File: src/rtl/pc_gen_pkg.sv
// rtl/pc_gen_pkg.sv - shared FSM states, next-PC selects and alignment mask for pc_gen
package pc_gen_pkg;

  typedef enum logic [1:0] {
    BOOT,
    RUN,
    HALT
  } pc_state_t;

  typedef enum logic [2:0] {
    SEL_TRAP,
    SEL_MISAL,
    SEL_BRANCH,
    SEL_RAS,
    SEL_SEQ,
    SEL_HOLD
  } pc_sel_t;

  // Low address bits that must be zero for a legal 32-bit instruction target
  localparam logic [1:0] ALIGN_MASK = 2'b11;

endpackage

File: src/rtl/pc_gen_ras_stack.sv
// rtl/pc_gen_ras_stack.sv - circular return-address stack with saturating count
module ras_stack #(
  parameter int RAS_DEPTH  = 4,
  parameter int DATA_WIDTH = 32
) (
  input  logic                  clk,
  input  logic                  rst,
  input  logic                  push,
  input  logic                  pop,
  input  logic                  flush,
  input  logic [DATA_WIDTH-1:0] din,
  output logic [DATA_WIDTH-1:0] top,
  output logic                  empty
);

  localparam int PTR_W = $clog2(RAS_DEPTH);
  localparam int CNT_W = PTR_W + 1;
  localparam logic [PTR_W-1:0] PTR_ONE = PTR_W'(1);
  localparam logic [CNT_W-1:0] CNT_ONE = CNT_W'(1);
  localparam logic [CNT_W-1:0] CNT_FULL = CNT_W'(RAS_DEPTH);

  logic [DATA_WIDTH-1:0] mem [RAS_DEPTH];
  logic [PTR_W-1:0]      ptr;
  logic [PTR_W-1:0]      top_idx;
  logic [CNT_W-1:0]      count;
  logic                  full;
  logic                  swap;

  // ptr is the next free slot; once full it also addresses the oldest entry
  assign top_idx = ptr - PTR_ONE;
  assign top     = mem[top_idx];
  assign empty   = (count == '0);
  assign full    = (count == CNT_FULL);
  assign swap    = push & pop & ~empty;

  always_ff @(posedge clk) begin
    if (!flush && push) begin
      if (swap) begin
        mem[top_idx] <= din;
      end else begin
        mem[ptr] <= din;
      end
    end
  end

  always_ff @(posedge clk or negedge rst) begin
    if (!rst) begin
      ptr   <= '0;
      count <= '0;
    end else if (flush) begin
      count <= '0;
    end else if (swap) begin
      ptr   <= ptr;
    end else if (push) begin
      ptr <= ptr + PTR_ONE;
      if (!full) begin
        count <= count + CNT_ONE;
      end
    end else if (pop && !empty) begin
      ptr   <= top_idx;
      count <= count - CNT_ONE;
    end
  end

endmodule

File: src/rtl/pc_gen.sv
// rtl/pc_gen.sv - fetch program-counter generator; return-address stack enabled by PC_GEN_RAS_EN
module pc_gen
  import pc_gen_pkg::*;
#(
  parameter int                    DATA_WIDTH   = 32,
  parameter logic [DATA_WIDTH-1:0] RESET_VECTOR = 32'h0000_0000,
  parameter int                    INC          = 4,
  parameter int                    RAS_DEPTH    = 4
) (
  input  logic                  clk,
  input  logic                  rst,
  input  logic                  Stall,
  input  logic                  Halt,
  input  logic                  Resume,
  input  logic                  Branch_Taken,
  input  logic [DATA_WIDTH-1:0] Branch_Target,
  input  logic                  Trap,
  input  logic [DATA_WIDTH-1:0] Trap_Target,
  input  logic                  Call_Push,
  input  logic                  Ret_Pop,
  input  logic                  Fetch_Ready,
  output logic                  Fetch_Valid,
  output logic [DATA_WIDTH-1:0] Current_PC,
  output logic [DATA_WIDTH-1:0] PC_Plus_Inc,
  output logic                  Misaligned
);

  pc_state_t             state;
  pc_sel_t               sel;
  logic [DATA_WIDTH-1:0] pc_q;
  logic [DATA_WIDTH-1:0] pc_next;
  logic [DATA_WIDTH-1:0] ras_top;
  logic                  fv_q;
  logic                  mis_q;
  logic                  accept;
  logic                  adv;
  logic                  br_misal;
  logic                  ras_empty;
  logic                  ras_hit;

  assign Current_PC  = pc_q;
  assign Fetch_Valid = fv_q;
  assign Misaligned  = mis_q;
  assign PC_Plus_Inc = pc_q + DATA_WIDTH'(INC);

  assign accept   = fv_q & Fetch_Ready & ~Stall;
  // A halting or redirected cycle does not consume the fetch, so the stack is left alone too
  assign adv      = accept & ~Halt & ~Trap & ~Branch_Taken;
  assign br_misal = Branch_Taken & ((Branch_Target[1:0] & ALIGN_MASK) != 2'b00);
  assign ras_hit  = Ret_Pop & ~ras_empty;

`ifdef PC_GEN_RAS_EN
  ras_stack #(
    .RAS_DEPTH  (RAS_DEPTH),
    .DATA_WIDTH (DATA_WIDTH)
  ) u_ras (
    .clk   (clk),
    .rst   (rst),
    .push  (adv & Call_Push),
    .pop   (adv & Ret_Pop),
    .flush (sel == SEL_TRAP),
    .din   (PC_Plus_Inc),
    .top   (ras_top),
    .empty (ras_empty)
  );
`else
  localparam int unused_ras_depth = RAS_DEPTH;
  logic unused_call;
  assign unused_call = Call_Push;
  assign ras_top     = '0;
  assign ras_empty   = 1'b1;
`endif

  always_comb begin
    sel = SEL_HOLD;
    case (state)
      RUN: begin
        if (Trap)                sel = SEL_TRAP;
        else if (br_misal)       sel = SEL_MISAL;
        else if (Branch_Taken)   sel = SEL_BRANCH;
        else if (adv && ras_hit) sel = SEL_RAS;
        else if (adv)            sel = SEL_SEQ;
      end
      HALT: begin
        if (Trap) sel = SEL_TRAP;
      end
      default: sel = SEL_HOLD;
    endcase
  end

  always_comb begin
    pc_next = pc_q;
    case (sel)
      SEL_TRAP:   pc_next = Trap_Target;
      SEL_MISAL:  pc_next = Trap_Target;
      SEL_BRANCH: pc_next = Branch_Target;
      SEL_RAS:    pc_next = ras_top;
      SEL_SEQ:    pc_next = PC_Plus_Inc;
      default:    pc_next = pc_q;
    endcase
  end

  always_ff @(posedge clk or negedge rst) begin
    if (!rst) begin
      state <= BOOT;
      pc_q  <= RESET_VECTOR;
      fv_q  <= 1'b0;
      mis_q <= 1'b0;
    end else begin
      pc_q  <= pc_next;
      mis_q <= (sel == SEL_MISAL);
      case (state)
        BOOT: begin
          state <= RUN;
          fv_q  <= 1'b1;
        end
        RUN: begin
          if (Halt) begin
            state <= HALT;
            fv_q  <= 1'b0;
          end
        end
        HALT: begin
          if (Trap || Resume) begin
            state <= RUN;
            fv_q  <= 1'b1;
          end
        end
        default: begin
          state <= BOOT;
          fv_q  <= 1'b0;
        end
      endcase
    end
  end

endmodule

File: config.mk
export PLATFORM = asap7
export DESIGN_NAME = pc_gen
export DESIGN_NICKNAME = d
export VERILOG_FILES = /design/src/rtl/pc_gen_pkg.sv /design/src/rtl/pc_gen_ras_stack.sv /design/src/rtl/pc_gen.sv
export SDC_FILE = /design/constraint.sdc
export NUM_CORES = 1
export LEC_CHECK = 0
export BUFFER_PORTS_ARGS = -buffer_cell BUFx2_ASAP7_75t_R
export CORE_AREA = 1.5 1.5 10.6 11.7
export CORNER = BC
export CTS_CLUSTER_DIAMETER = 40
export DETAILED_ROUTE_END_ITERATION = 16
export DIE_AREA = 0 0 12.1 13.2
export PLACE_DENSITY = 0.85
export SYNTH_ARGS = -nofsm -noshare
export SYNTH_HDL_FRONTEND = slang
export SYNTH_SLANG_ARGS = --single-unit
File: constraint.sdc
# times in ps, capacitances in fF
create_clock -name clk -period 300 [get_ports clk]
set_input_delay 30 -clock clk [delete_from_list [all_inputs] [get_ports clk]]
set_output_delay 30 -clock clk [all_outputs]
set_load 1 [all_outputs]
==> out/results.ini, run 1 <==
[outcome]
run_status = finished clean

[global_route]
grt_use_m4_pct = 4.00
grt_max_degree = 36
grt_use_m2_pct = 17.5
grt_busiest_layer = M3
gr-usage-all-layers_pct = 9.48
gr-total-overflow = 0
grt_pass1_vias = 4056
grt_pass1_wl_um = 1980
grt_use_m3_pct = 21.2

[worst_setup_path]
required_ps = 270
critPathCaptureType = output port
worst_setup_path_start_kind = register
worst-r2r-setup-slack_ps = 52
startpoint = Current_PC[16]
worstPathMaxFanout = 6
r2r-end = Current_PC[27]
cp.arrival_ps = 263
worstSetupPathType = register to output port
slowest_stage = DFFASRHQNx1
crit_path_end = PC_Plus_Inc[21]
reg2reg_from = state[1]
cp_cell_sequence = OR4x1 -> OR5x1 -> BUFx3 -> OR3x1 -> AND2x2 -> BUFx2
cp.depth = 6
critPathTopFamily = simple AND/OR/NAND/NOR gates
r2r_cells = 6
critPathMaxStageDelay_ps = 55
critPathBufInv = 2

[floorplan]
start_util_pct = 49.7
die_x_um = 12.1
row_count = 37
io-pin-count = 140
fp.coreArea_um2 = 90.6
die_y_um = 13.2
die-area_um2 = 160

[clock_tree]
htreeDepth = 2
post_cts_resized = 0
clock_latency_ps = 39
cts_buffer_depth = 2
cts_buffers = 5
cts_tree = done
clock-sinks = 35
clk_pin_slew_ps = 26
cts_root_buffer = BUFx2

[yosys]
yosysWarnings = 1
netlist.area_leader.share_pct = 29.5
yosysMostFrequentCell = AND2x2
synth_common_cells = AND2x2, INVx1, DFFASRHQNx1
synthCells = 363
synth_flop_cell = DFFASRHQNx1
mappedNetlistArea_um2 = 45.0
synth_cell_types = 36
synthArstFlopShare_pct = 100
synthTopCellsByArea = DFFASRHQNx1, AND2x2, AO21x1, XNOR2x2, OA21x2
ys_ff_latch = 35
yosysTopAreaCell = DFFASRHQNx1
ys_seq_area_share_pct = 29.5
syn_avg_cell_area_um2 = 0.124

[timing]
worst_pin_slew_ps = 118
final.period_utilization_pct = 97.8
fin_crit_ps = 293
setup_viol = 0
hold_viol = 0
setup_tns_ps = 0
final_max_slew_viol_count = 0
clock.fmax_mhz = 3410
finalClockSkew_ps = 4.96
rsz0062_at_grt = false
maxSlewHeadroom_pct = 63.2

[placement]
port-buffer-count = 137
dp_hpwl_um = 1030
dp_cells = 593
gp_routability_congestion = 0.571

[drt]
drt_pass1_iterations = 4
drc = 0
first_iter_violations = 116
vias = 4159
final_antenna_net_count = 0
wirelength_um = 1280
wl_per_cell_um = 2.08
via_per_inst = 6.78

[pwr]
ir_drop_mv = 5.57
p_leak_nw = 33.1
power.density_mw_per_mm2 = 23700

[layout]
drive_gt1_share_pct = 54.2
multi_input_area_um2 = 27.8
fill_cells = 521
areaGrowthSynthToFinish_pct = 31.9
n_antenna_cell = 0
seqCellArea_um2 = 13.3
final_nets = 612
finalCoreUtilization_pct = 65.5
finalNonFillerCells = 613

[job]
drv_cap = 0

[hold_path]
hp-class = input pin to register

[sequential cells by signal, indices dropped and copies added, names as in the netlist]
signal	count
Current_PC	32
Fetch_Valid	1
Misaligned	1
state	1
[worst min-delay path by stage]
stage	from	end	depth (start not counted)
after floorplan	rst	Current_PC[0]	0
final	Trap_Target[23]	Current_PC[23]	3
after CTS	Trap_Target[0]	Current_PC[0]	2
after detailed placement	Trap_Target[1]	Current_PC[1]	2
after global routing	Trap_Target[23]	Current_PC[23]	3
after global placement	Trap_Target[1]	Current_PC[1]	2
[layer usage]
| layer | wire length [um] | part of all wire (%) |
|---|---|---|
| M2 | 380 | 30 |
| M3 | 665 | 52 |
| M4 | 164 | 13 |
| M5 | 67 | 5.2 |
| M6 | 0 | 0 |
| M7 | 0 | 0 |
[area by class of cell]
cell class | count | area share [%]
Tie cell | 35 | 2.58
Sequential cell | 35 | 22.3
Inverter | 41 | 3.05
Clock buffer | 8 | 1.25
Timing Repair Buffer | 160 | 20.4
Multi-Input combinational cell | 260 | 46.8
Tap cell | 74 | 3.63
[worst register-to-register path, delay by kind of cell (launching register included)]
kind / cells / stage delay, ps
buffers and inverters: 2 / 54
DFF: 1 / 58
AOI/OAI and AO/OA: 1 / 26
and+or+nand+nor: 3 / 104
[cells by family after synthesis]
group                     after synthesis  synth area share, %
buffers and inverters                  67                 8.74
DFF                                    35                 29.5
AOI/OAI and AO/OA                     101                 26.3
and+or+nand+nor                       143                 29.7
xor gates and xnor gates               16                 5.70
other                                   1               0.0972
[where the power goes]
group	switching [mW]	leakage, nW	internal, mW
registers	0.114	4.10	0.297
clock network	0.0596	0.533	0.0533
logic	0.392	28.5	0.495
[stage by stage]
stage	hold WS [ps]	area (um^2)	power, mW	setup WS (ps)
floorplan	13.1	46.5	0.999	63.0
global placement	44.4	57.6	1.27	48.4
detailed placement	45.1	57.6	1.29	46.5
CTS	0.104	58.4	1.40	0.576
global route	1.14	59.4	1.46	0.540
finish	3.03	59.4	1.41	6.71
[cell usage in the layout, fill, tap and decap left out, types with 6 or more instances in the layout]
cell / netlist / final
OAI21x1: 12 / 12
AO21x1: 30 / 30
XNOR2x2: 15 / 15
INVx1: 40 / 40
AO221x1: 7 / 7
AND2x2: 53 / 53
TIEHIx1: 1 / 35
OR3x1: 21 / 21
OR5x1: 7 / 7
OA21x2: 19 / 19
OA211x2: 7 / 7
DFFASRHQNx1: 35 / 35
OR2x2: 14 / 14
BUFx3: 1 / 19
BUFx2: 22 / 146
OA22x2: 6 / 6
AND3x1: 10 / 10
NOR2x1: 8 / 8
OR4x1: 16 / 16
[repair_timing]
action | 4_1_cts | 5_1_grt
endpoints found under the setup margin | 0 | 7
endpoints found under the hold margin | 1 | 1
setup buffers | 0 | 10
hold buffers | 1 | 1
No activity file was read; power rests on OpenSTA's default activity.
==> run 2: changes to the inputs <==
--- a/config.mk
+++ b/config.mk
@@ -6,12 +6,13 @@
 export NUM_CORES = 1
 export LEC_CHECK = 0
 export BUFFER_PORTS_ARGS = -buffer_cell BUFx2_ASAP7_75t_R
-export CORE_AREA = 1.5 1.5 10.6 11.7
+export CORE_AREA = 1.5 1.5 11 11.2
 export CORNER = BC
 export CTS_CLUSTER_DIAMETER = 40
 export DETAILED_ROUTE_END_ITERATION = 16
-export DIE_AREA = 0 0 12.1 13.2
-export PLACE_DENSITY = 0.85
+export DIE_AREA = 0 0 12.5 12.7
+export HOLD_SLACK_MARGIN = 5.0
+export PLACE_DENSITY = 0.81
 export SYNTH_ARGS = -nofsm -noshare
 export SYNTH_HDL_FRONTEND = slang
 export SYNTH_SLANG_ARGS = --single-unit
==> run 2 against run 1 <==
Global-route usage grew 0.31 points. Design area shrank 0.91%. Fmax grew 0.15%. Largest power group unchanged. Hold slack gained 5.3 ps. Highest routed layer unchanged. Sequential power grew 2%. Flip-flop and latch count is the same. Combinational power shrank 2%. Largest cell class unchanged. Via count grew 0.96%. Utilization grew 0.37 points. Die area shrank 0.61%. First-iteration DRC count shrank 12%.
==> out/results.ini, run 2 (same netlist as run 1, synthesis figures left out) <==
[outcome]
run_status = finished clean

[pwr]
p_leak_nw = 32.5
power_mw = 1.40
ir_drop_mv = 5.73
power.density_mw_per_mm2 = 23800

[global_route]
gr-total-overflow = 0
grt_use_m4_pct = 3.83
grt_max_degree = 36
grt_busiest_layer = M2
grt_use_m2_pct = 21.8
gr-usage-all-layers_pct = 9.80
grt_pass1_wl_um = 2020
grt_use_m3_pct = 19.3
grt_pass1_vias = 4091

[worst_setup_path]
r2r_cells = 6
slowest_stage = DFFASRHQNx1
worstSetupPathType = register to output port
required_ps = 270
worstPathMaxFanout = 7
critPathMaxStageDelay_ps = 60
cp.arrival_ps = 263
worst_setup_path_start_kind = register
critPathCaptureType = output port
cp_cell_sequence = OR4x1 -> OR5x1 -> BUFx3 -> OR3x1 -> AND2x2 -> BUFx2

[timing]
worst_pin_slew_ps = 117
timing.hold.ws_ps = 8.30
final.period_utilization_pct = 97.6
hold_viol = 0
rsz0062_at_grt = false
finalClockSkew_ps = 4.29
final_max_slew_viol_count = 0
fin_crit_ps = 293
setup_tns_ps = 0
setup_viol = 0
clock.fmax_mhz = 3410
maxSlewHeadroom_pct = 63.3

[clock_tree]
clk_pin_slew_ps = 26
clock_latency_ps = 39
cts_buffer_depth = 2
cts_buffers = 5
htreeDepth = 2
cts_tree = done
cts_root_buffer = BUFx2
clock-sinks = 35
post_cts_resized = 0

[job]
drv_cap = 0

[drt]
first_iter_violations = 102
vias = 4199
drc = 0
wirelength_um = 1300
via_per_inst = 6.94
routed-wl-m3_um = 600
drt_pass1_iterations = 4
final_antenna_net_count = 0
route.m4.wl_um = 185
wl_m2_um = 449
wl_per_cell_um = 2.15

[layout]
n_antenna_cell = 0
layout_common_cells = BUFx2, AND2x2, INVx1
finalNonFillerCells = 605
largest_reg_flops = 32
areaGrowthSynthToFinish_pct = 30.7
multi_input_area_um2 = 27.8
seqCellArea_um2 = 13.3
final_nets = 608
drive_gt1_share_pct = 53.8
final_common_cell = BUFx2
fill_cells = 529

[hold_path]
hold_depth = 3
hp-class = input pin to register

[placement]
gp_routability_congestion = 0.573
dp_hpwl_um = 1030
dp_cells = 589
port-buffer-count = 137

[floorplan]
io-pin-count = 140
fp.coreArea_um2 = 89.3
start_util_pct = 50.4
die-area_um2 = 159
row_count = 35
die_y_um = 12.7
die_x_um = 12.5

==> run 2: cell types whose count changed in the layout (fill, tap and decap cells not counted), sizes merged <==
cell and change:
BUF -4
==> run 2: metrics by stage <==
step                utilization (%)  instance area [um^2]  setup slack (ps)
finish                         65.9                  58.8              7.16
global route                   65.9                  58.8             0.833
CTS                            65.6                  58.6              7.14
detailed placement             64.2                  57.4              43.6
global placement               64.2                  57.4              44.9
floorplan                         -                  46.5              63.0
==> run 2: per-layer routing <==
metal,part of all wire (%),vias to the layer above
M7,0,-
M6,0,0
M5,4.9,0
M4,14,65
M3,46,343
M2,35,2213
M1,-,1578
==> run 2: power by group <==
group	leakage [nW]	internal (mW)	switching, mW
clock	0.533	0.0534	0.0608
combinational	27.9	0.488	0.378
sequential	4.10	0.297	0.124
==> run 2: path summary, 6_finish.rpt <==
path	start	end	slack (ps)
setup / recovery	Current_PC[14]	PC_Plus_Inc[21]	7
hold / removal	Trap_Target[25]	Current_PC[25]	8
max in group asynchronous	rst	state[1]	265
setup reg to reg	state[1]	Current_PC[8]	50
min in group asynchronous	rst	Current_PC[9]	10
hold reg to reg	Current_PC[1]	Current_PC[1]	51
==> run 2: layout make-up <==
| cell class | count | area share [%] |
|---|---|---|
| multi-input combinational | 260 | 47.2 |
| sequential | 35 | 22.6 |
| timing repair buffer | 156 | 19.8 |
| tap | 70 | 3.47 |
| inverter | 41 | 3.07 |
| tie | 35 | 2.60 |
| clock buffer | 8 | 1.26 |
==> run 2: critical path: cells and delay by family (launching register included) <==
kind / cells / cell delay, ps
DFF: 1 / 60
and+or+nand+nor: 4 / 126
buffers and inverters: 2 / 36
==> run 2: repair_timing <==
item / 4_1_cts / 5_1_grt
endpoints found under the setup margin: 1 / 2
pin swaps: 1 / 0
endpoints found under the hold margin: 3 / 0
hold buffers: 3 / 0
setup buffers: 2 / 3
==> run 3: changes to the inputs <==
--- a/config.mk
+++ b/config.mk
@@ -6,13 +6,13 @@
 export NUM_CORES = 1
 export LEC_CHECK = 0
 export BUFFER_PORTS_ARGS = -buffer_cell BUFx2_ASAP7_75t_R
-export CORE_AREA = 1.5 1.5 11 11.2
+export CORE_AREA = 1.5 1.5 12.5 12.7
 export CORNER = BC
 export CTS_CLUSTER_DIAMETER = 40
 export DETAILED_ROUTE_END_ITERATION = 16
-export DIE_AREA = 0 0 12.5 12.7
+export DIE_AREA = 0 0 14 14.2
 export HOLD_SLACK_MARGIN = 5.0
-export PLACE_DENSITY = 0.81
+export PLACE_DENSITY = 0.64
 export SYNTH_ARGS = -nofsm -noshare
 export SYNTH_HDL_FRONTEND = slang
 export SYNTH_SLANG_ARGS = --single-unit
==> run 3 against run 2 <==
Sequential share of layout area fell by 0.32 points. Power rose by 3.4%. Clock skew fell by 1.7 ps. Highest routed layer unchanged. Setup slack got worse by 1.2 ps. Via count fell by 2.2%. Global-route usage fell by 2.0 points. Clock-buffer cell count fell by 1. Register-to-register slack improved by 6 ps. Non-clock buffer count rose by 4. Routed wire length rose by 2.3%. Clock power rose by 21%. Sequential power fell by 2%.
==> out/results.ini, run 3 (same netlist as run 1, synthesis figures left out) <==
[outcome]
run_status = finished clean

[layout]
areaGrowthSynthToFinish_pct = 32.5
largest_reg_flops = 32
design_area_um2 = 59.7
final_nets = 612
drive_gt1_share_pct = 54.1
n_antenna_cell = 0
finalNonFillerCells = 620
final_common_cell = BUFx2
layout_common_cells = BUFx2, AND2x2, INVx1

[timing]
setup_ws_ps = 5.96
clock.fmax_mhz = 3400
final_max_slew_viol_count = 0
fin_crit_ps = 294
worst_pin_slew_ps = 120
setup_viol = 0
finalClockSkew_ps = 2.64
rsz0062_at_grt = true
maxSlewHeadroom_pct = 62.5
final.period_utilization_pct = 98.0
hold_viol = 0

[placement]
dpl_worst_slack_ps = 42.9
dp_hpwl_um = 1030
placed_cell_area_um2 = 57.6
dp_cells = 600
port-buffer-count = 137
gp_routability_congestion = 0.522

[global_route]
grt_max_degree = 36
gr-total-overflow = 0
gr-usage-all-layers_pct = 7.82
grt_pass1_wl_um = 2000
grt_pass1_vias = 3962

[pwr]
power_frac_seq_pct = 28.5
ir_drop_mv = 8.21
switching_share_pct = 39.1
power.density_mw_per_mm2 = 24300
p_leak_nw = 32.7
power_frac_comb_pct = 62.0
p_switching_mw = 0.567
internal_power_mw = 0.882
clkPwrFrac_pct = 9.5

[clock_tree]
cts_root_buffer = BUFx4
clk_pin_slew_ps = 16
cts_buffer_depth = 2
cts_buffers = 5
clock_latency_ps = 41
cts_tree = done
htreeDepth = 2
clock-sinks = 35

[hold_path]
hp-class = input pin to register

[drt]
vias = 4106
final_antenna_net_count = 0
wl_per_cell_um = 2.14
drt_pass1_iterations = 2
first_iter_violations = 69
via_per_inst = 6.62
wirelength_um = 1330
drc = 0

[worst_setup_path]
worstPathMaxFanout = 20
worstSetupPathType = register to output port
worst_setup_path_start_kind = register
cp.arrival_ps = 264
critPathCaptureType = output port
required_ps = 270

[floorplan]
die_y_um = 14.2
io-pin-count = 140
fp.coreArea_um2 = 121
die_x_um = 14
row_count = 41
die-area_um2 = 199
start_util_pct = 37.1

[job]
drv_cap = 0

[run 3: cell types whose count changed in the layout (fill, tap and decap cells not counted)]
cell and delta:
BUFx2 -7, BUFx3 +5, BUFx4 +5, BUFx6f -1, BUFx8 +1, OR3x2 -1
OR3x4 +1
[run 3: metrics by stage]
stage	util, %	hold slack (ps)	power [mW]	TNS (ps)
after floorplan	-	13.1	0.999	0
after global placement	47.5	44.5	1.28	0
after detailed placement	47.5	44.5	1.28	0
after CTS	48.5	7.22	1.42	0
after global routing	49.2	7.04	1.51	-0.670
final	49.2	7.12	1.45	0
[run 3: path summary, 6_finish.rpt]
check | from | end | slack, ps | depth (start not counted)
min in group asynchronous | rst | Current_PC[29] | 10 | 1
min | Trap_Target[25] | Current_PC[25] | 7 | 3
max reg2reg | Current_PC[16] | Current_PC[22] | 56 | 6
min reg2reg | Current_PC[0] | Current_PC[0] | 52 | 2
max in group asynchronous | rst | Current_PC[12] | 267 | 1
max | Current_PC[9] | PC_Plus_Inc[30] | 6 | 6
[run 3: repair_timing]
action | in CTS | in global routing
setup buffers | 0 | 10
endpoints found under the hold margin | 3 | 0
endpoints found under the setup margin | 3 | 8
resized for setup | 1 | 0
hold buffers | 3 | 0
pin swaps | 0 | 1
[run 3: power groups by stage]
stage                     logic, mW  clock network [mW]  registers (mW)
after floorplan               0.606                   0           0.393
after global placement        0.851                   0           0.424
after detailed placement      0.856                   0           0.427
after CTS                     0.860               0.138           0.422
after global routing          0.947               0.144           0.419
final                         0.898               0.138           0.413
[run 3: critical path, stage by stage (launching register included)]
cell and delay, ps:
DFFASRHQNx1 56, OR4x1 30, OR3x4 48, OR4x1 39, INVx1 14, OA21x2 17
BUFx2 13
[run 3: area by class of cell]
type / instances / area (um^2)
multi-input cells: 260 / 27.8
clock buffers: 7 / 0.919
repair buffers: 160 / 12.0
tie cells: 35 / 1.53
well taps: 82 / 2.39
fillers: 709 / 61.7
inverters: 41 / 1.81
flip-flops and latches: 35 / 13.3
[run 3: per-layer routing]
layer / part of all wire [%] / routed length [um] / vias up / track usage, %
M1: - / - / 1585 / -
M2: 36 / 481 / 2168 / 16.7
M3: 48 / 634 / 273 / 15.7
M4: 10 / 137 / 80 / 3.18
M5: 5.6 / 75 / 0 / 2.61
M6: 0 / 0 / 0 / 0
M7: 0 / 0 / - / 0
